`src/rtl/aes_inv_keyschedule.sv`:
```
// AES-128 decrypt-side round-key generator: expands forward 10 rounds (1/cycle) then steps back on next.
// Load-to-valid latency 10 cycles; next yields one key per cycle; load overrides next in every state.

module sbox_element (
    input  logic [7:0] i_dat,
    output logic [7:0] o_dat
);
    function automatic logic [7:0] gf_mul(input logic [7:0] a, input logic [7:0] b);
        logic [7:0] p;
        logic [7:0] x;
        p = 8'h00;
        x = a;
        for (int i = 0; i < 8; i++) begin
            if (b[i]) p = p ^ x;
            x = {x[6:0], 1'b0} ^ (x[7] ? 8'h1b : 8'h00);
        end
        return p;
    endfunction

    // Multiplicative inverse as x^254 (maps 0 to 0), then the AES affine transform.
    function automatic logic [7:0] gf_inv(input logic [7:0] x);
        logic [7:0] t;
        logic [7:0] acc;
        t   = x;
        acc = 8'h01;
        for (int i = 1; i < 8; i++) begin
            t   = gf_mul(t, t);
            acc = gf_mul(acc, t);
        end
        return acc;
    endfunction

    logic [7:0] w_inv;

    always_comb begin
        w_inv = gf_inv(i_dat);
        o_dat = w_inv ^ {w_inv[6:0], w_inv[7]} ^ {w_inv[5:0], w_inv[7:6]}
              ^ {w_inv[4:0], w_inv[7:5]} ^ {w_inv[3:0], w_inv[7:4]} ^ 8'h63;
    end
endmodule

module aes_inv_keyschedule (
    input  logic         clk,
    input  logic         rst,
    input  logic [127:0] key_in,
    input  logic         load,
    input  logic         next,
    output logic [127:0] round_key,
    output logic [3:0]   round,
    output logic         busy,
    output logic         key_valid
);
    typedef enum logic [1:0] {S_IDLE, S_EXPAND, S_SERVE} state_t;

    state_t       r_state;
    state_t       w_state_nxt;
    logic [127:0] r_round_key;
    logic [3:0]   r_round;
    logic         r_busy;
    logic         r_key_valid;

    logic         w_do_load;
    logic         w_do_fwd;
    logic         w_do_inv;
    logic [3:0]   w_rcon_idx;
    logic [7:0]   w_rcon;
    logic [31:0]  w_a, w_b, w_c, w_d;
    logic [31:0]  w_sub_in;
    logic [31:0]  w_rot;
    logic [31:0]  w_sub;
    logic [127:0] w_fwd_key;
    logic [127:0] w_inv_key;

    function automatic logic [7:0] rcon_f(input logic [3:0] r);
        case (r)
            4'd1:    return 8'h01;
            4'd2:    return 8'h02;
            4'd3:    return 8'h04;
            4'd4:    return 8'h08;
            4'd5:    return 8'h10;
            4'd6:    return 8'h20;
            4'd7:    return 8'h40;
            4'd8:    return 8'h80;
            4'd9:    return 8'h1b;
            4'd10:   return 8'h36;
            default: return 8'h00;
        endcase
    endfunction

    always_ff @(posedge clk) begin
        if (rst) r_state <= S_IDLE;
        else     r_state <= w_state_nxt;
    end

    always_comb begin
        w_state_nxt = r_state;
        case (r_state)
            S_IDLE:   if (load) w_state_nxt = S_EXPAND;
            S_EXPAND: if (load) w_state_nxt = S_EXPAND;
                      else if (r_round == 4'd9) w_state_nxt = S_SERVE;
            S_SERVE:  if (load) w_state_nxt = S_EXPAND;
            default:  w_state_nxt = S_IDLE;
        endcase
    end

    always_comb begin
        w_do_load = load;
        w_do_fwd  = (r_state == S_EXPAND) && !load;
        w_do_inv  = (r_state == S_SERVE) && next && !load && (r_round != 4'd0);
    end

    assign {w_a, w_b, w_c, w_d} = r_round_key;

    // The four S-boxes are shared: forward feeds word 3, inverse feeds the recovered d.
    assign w_rcon_idx = (r_state == S_EXPAND) ? (r_round + 4'd1) : r_round;
    assign w_rcon     = rcon_f(w_rcon_idx);
    assign w_sub_in   = (r_state == S_EXPAND) ? w_d : (w_d ^ w_c);
    assign w_rot      = {w_sub_in[23:0], w_sub_in[31:24]};

    for (genvar g = 0; g < 4; g++) begin : g_sbox
        sbox_element u_sbox (
            .i_dat (w_rot[8*g +: 8]),
            .o_dat (w_sub[8*g +: 8])
        );
    end

    always_comb begin
        logic [31:0] fa, fb, fc;
        fa        = w_a ^ w_sub ^ {w_rcon, 24'h0};
        fb        = w_b ^ fa;
        fc        = w_c ^ fb;
        w_fwd_key = {fa, fb, fc, w_d ^ fc};
        w_inv_key = {w_a ^ w_sub ^ {w_rcon, 24'h0}, w_b ^ w_a, w_c ^ w_b, w_d ^ w_c};
    end

    always_ff @(posedge clk) begin
        if (rst) begin
            r_round_key <= '0;
            r_round     <= '0;
            r_busy      <= 1'b0;
            r_key_valid <= 1'b0;
        end else if (w_do_load) begin
            r_round_key <= key_in;
            r_round     <= '0;
            r_busy      <= 1'b1;
            r_key_valid <= 1'b0;
        end else if (w_do_fwd) begin
            r_round_key <= w_fwd_key;
            r_round     <= w_rcon_idx;
            if (w_rcon_idx == 4'd10) begin
                r_busy      <= 1'b0;
                r_key_valid <= 1'b1;
            end
        end else if (w_do_inv) begin
            r_round_key <= w_inv_key;
            r_round     <= r_round - 4'd1;
        end
    end

    assign round_key = r_round_key;
    assign round     = r_round;
    assign busy      = r_busy;
    assign key_valid = r_key_valid;
endmodule

```
`config.mk`:
```
export PLATFORM = ihp-sg13g2
export DESIGN_NAME = aes_inv_keyschedule
export DESIGN_NICKNAME = d
export VERILOG_FILES = /design/src/rtl/aes_inv_keyschedule.sv
export SDC_FILE = /design/constraint.sdc
export NUM_CORES = 2
export LEC_CHECK = 0
export BUFFER_PORTS_ARGS = -buffer_cell sg13g2_buf_4
export CORE_MARGIN = 20
export CORE_UTILIZATION = 51
export CTS_CLUSTER_DIAMETER = 120
export DETAILED_ROUTE_END_ITERATION = 6
export PLACE_DENSITY = 0.76
export SYNTH_ARGS = -nofsm -noshare
export SYNTH_HDL_FRONTEND = slang
export SYNTH_SLANG_ARGS = --single-unit
export TNS_END_PERCENT = 50
```
`constraint.sdc`:
```
create_clock -name clk -period 10.5 [get_ports clk]
set_input_delay 2.1 -clock clk [delete_from_list [all_inputs] [get_ports clk]]
set_output_delay 2.1 -clock clk [all_outputs]
set_load 0.005 [all_outputs]
```
==> summary.txt <==
Drt
  – DR iter-0 viols: 6,639
  – DR WL Metal3: 148 mm
  – Drt drc: 0
  – DR pass1 iterations: 5
  – Routed wl Metal4: 44.1 mm
  – Metal2 WL: 147 mm
  – Average wire per standard cell: 29.6 um
  – Via/cell ratio: 6.64
  – Routed Antenna Nets: 0
  – Total wire length: 343 mm
  – Via count: 76,794

CTS
  – Clock slew at reported path FFs: 0.02 ns
  – Max H-tree Level: 5
  – Hold_buf cts: 0
  – Clock root cell: buf_16
  – Clock Path Buffers: 3
  – Worst-Skew Late Latency: 0.32 ns
  – Sink Count: 136
  – Clock buffer count from CTS: 49
  – CTS tree: built

Synthesis
  – Yosys cell types: 43
  – Most common cell in the netlist: xnor2_1
  – Largest cells by area after synthesis: xnor2_1 30%, nor2_1 8.3%, xor2_1 7.5%
  – Largest area contributor in the netlist: xnor2_1
  – Synthesized cell area: 116,000 um2
  – Synthesized area per cell: 11.3 um2
  – Sequential element share of the synthesized area: 5.76%
  – Ys flop type: dfrbpq_1
  – Post-Syn Instances: 10,270
  – Top cell type's share of synthesized area: 30.2%
  – Number of synthesized register bits: 136
  – Post-synth top cells: 2,408 x xnor2_1, 1,321 x nor2_1, 782 x nand2_1
  – Synth Warn #: 1

Status
  – Violated checks: fanout limit
  – Outcome: finished, violations left

Floorplanning
  – Die area: 266,000 um2
  – N_taps: 0
  – Area of the core: 225,000 um2
  – Die W: 516 um
  – Row Count: 125
  – IO Count: 266
  – Die H: 516 um
  – Initial Util: 51.5%

Timing
  – Final Max Tran Viols: 0
  – Pins over their fanout limit: 1
  – Rel. slew slack: 64.4%
  – Worst slew pin tran: 0.892 ns
  – RSZ-0062 raised after global routing: yes
  – Final Critical Period: 10.36 ns
  – Final Cycle Share: 98.7%
  – Hold Violations, Final: 0
  – Max Clock Freq: 0.0965 GHz
  – PnR worst setup slack: 0.136 ns
  – Skew final: 0.0302 ns
  – Setup violators final: 0

Job
  – MaxCap Viol Count: 0

GRT
  – Final global-route overflow total: 0
  – Initial antenna violation count: 0
  – Pin count of the biggest net entering global routing: 17
  – GRT Overall Usage: 15.2%
  – Global-route wire length before repair: 486 mm
  – Vias in the first global route: 67,439

Cells and area
  – Post-layout util: 57.0%
  – N_diodes: 0
  – Ratio of cells with drive above 1 in the final layout: 9.41%
  – Area Overhead vs Synth: 10.7%
  – Fillers: 12,768
  – NumNets Final: 11,694

Worst setup path
  – Crit-path most repeated cell: xnor2_1
  – CP Max Fanout: 8
  – Crit-path max cell delay: 0.25 ns
  – Crit path capture type: flop
  – Worst Path Required: 10.68 ns
  – Slowest-stage cell, CP: o21ai_1
  – CP Launch Type: flop
  – Crit path kind: flop to flop
  – Crit path DAT: 10.54 ns

Placed design
  – Dpl hpwl: 272 mm
  – Routability cong.: 0.585
  – Port buffer count: 265
  – Placement-stage worst setup slack: -0.820 ns

Worst hold path
  – Hold Path Class: flop to flop
==> critical path: cells and delay by family (launching register included) <==
| kind | cells | cell delay [ns] |
|---|---|---|
| simple gates | 15 | 2.20 |
| flops | 1 | 0.20 |
| compound gates | 10 | 1.29 |
| xor+xnor | 29 | 4.03 |
| buf+inv | 21 | 2.48 |
==> registers in the layout (all words and copies together), names as in the netlist <==
name and count:
round 4, key_valid 1, r_state 2, round_key 128
busy 1
==> kinds of logic (layout without fill, tap and decap cells) <==
kind of cell           Yosys count  count (layout)  synth area share (%)
multiplexers                   131             131                  2.09
AND/OR/NAND/NOR               3644            3644                  26.7
flip-flops                     136             136                  5.76
other                            1             136               0.00628
AO/OA/AOI/OAI                 1714            1714                  14.9
buffers and inverters         1638            2801                  12.9
XOR/XNOR                      3006            3006                  37.7
==> final timing paths <==
path | start | to | slack (ns) | cells after the start
worst max register to register | r_state[0]$_SDFFE_PP0P_ | round_key[29]$_SDFFE_PP0P_ | 0.14 | 75
worst min register to register | r_state[0]$_SDFFE_PP0P_ | r_state[0]$_SDFFE_PP0P_ | 0.33 | 1
worst max-delay path | r_state[0]$_SDFFE_PP0P_ | round_key[29]$_SDFFE_PP0P_ | 0.14 | 75
worst min-delay path | r_state[0]$_SDFFE_PP0P_ | r_state[0]$_SDFFE_PP0P_ | 0.33 | 1
==> through the flow <==
step	hold WS [ns]	cell area (um2)	instances	TNS, ns
6_report	0.328	128000	11568	0
3_3_place_gp	0.315	116000	10547	-26.13
3_5_place_dp	0.328	116000	10547	-50.09
5_1_grt	0.329	128000	11568	-20.76
4_1_cts	0.334	121000	10819	-0.0197
2_1_floorplan	0.314	117000	10405	0
==> cell usage in the layout (no fill, tap or decap), types with 11 or more instances in the layout <==
| master | count |
|---|---|
| a221oi_1 | 136 |
| nand2_2 | 30 |
| buf_2 | 434 |
| and2_1 | 137 |
| and3_1 | 78 |
| nor2_1 | 1293 |
| inv_1 | 223 |
| o21ai_1 | 666 |
| nand3_1 | 383 |
| a21o_1 | 121 |
| nor3_2 | 41 |
| and2_2 | 12 |
| buf_16 | 49 |
| nand2_1 | 761 |
| xor2_1 | 598 |
| mux2_1 | 125 |
| nor3_1 | 275 |
| buf_4 | 334 |
| or2_1 | 55 |
| nor2_2 | 33 |
| nor2b_1 | 91 |
| nand2b_1 | 99 |
| buf_1 | 1724 |
| or3_1 | 93 |
| and4_1 | 32 |
| dfrbpq_2 | 11 |
| tiehi | 136 |
| or4_1 | 20 |
| buf_8 | 28 |
| xnor2_1 | 2408 |
| nor4_1 | 52 |
| dfrbpq_1 | 125 |
| nand4_1 | 63 |
| a21oi_1 | 524 |
| a21oi_2 | 54 |
| nand3b_1 | 53 |
| a22oi_1 | 207 |
| nor4_2 | 21 |
==> metal layers <==
metal   GRT usage (%)  part of all wire (%)  vias to the layer above
Metal4           2.17                    13                      221
Metal2           35.4                    43                    35035
Metal1              -                     -                    35620
Metal3           24.3                    43                     5918
Metal5          0.317                  0.88                        -
==> layout make-up <==
cell class / count / area (um2) / area share [%]
Clock buffer: 49 / 2220 / 1.74
Clock inverter: 8 / 43.5 / 0.0340
Inverter: 224 / 1240 / 0.965
Multi-Input combinational cell: 8495 / 94900 / 74.1
Sequential cell: 136 / 6680 / 5.22
Tie cell: 136 / 987 / 0.771
Timing Repair Buffer: 2520 / 22000 / 17.2
==> repair_timing <==
action / CTS / global route
gates resized for setup: 30 / 471
setup endpoints to repair: 123 / 128
pin swaps: 121 / 651
setup buffers: 215 / 753
Power is left out: the tool's default activity adds up to more than one toggle a clock period on the data nets, which glitch-free logic cannot reach.
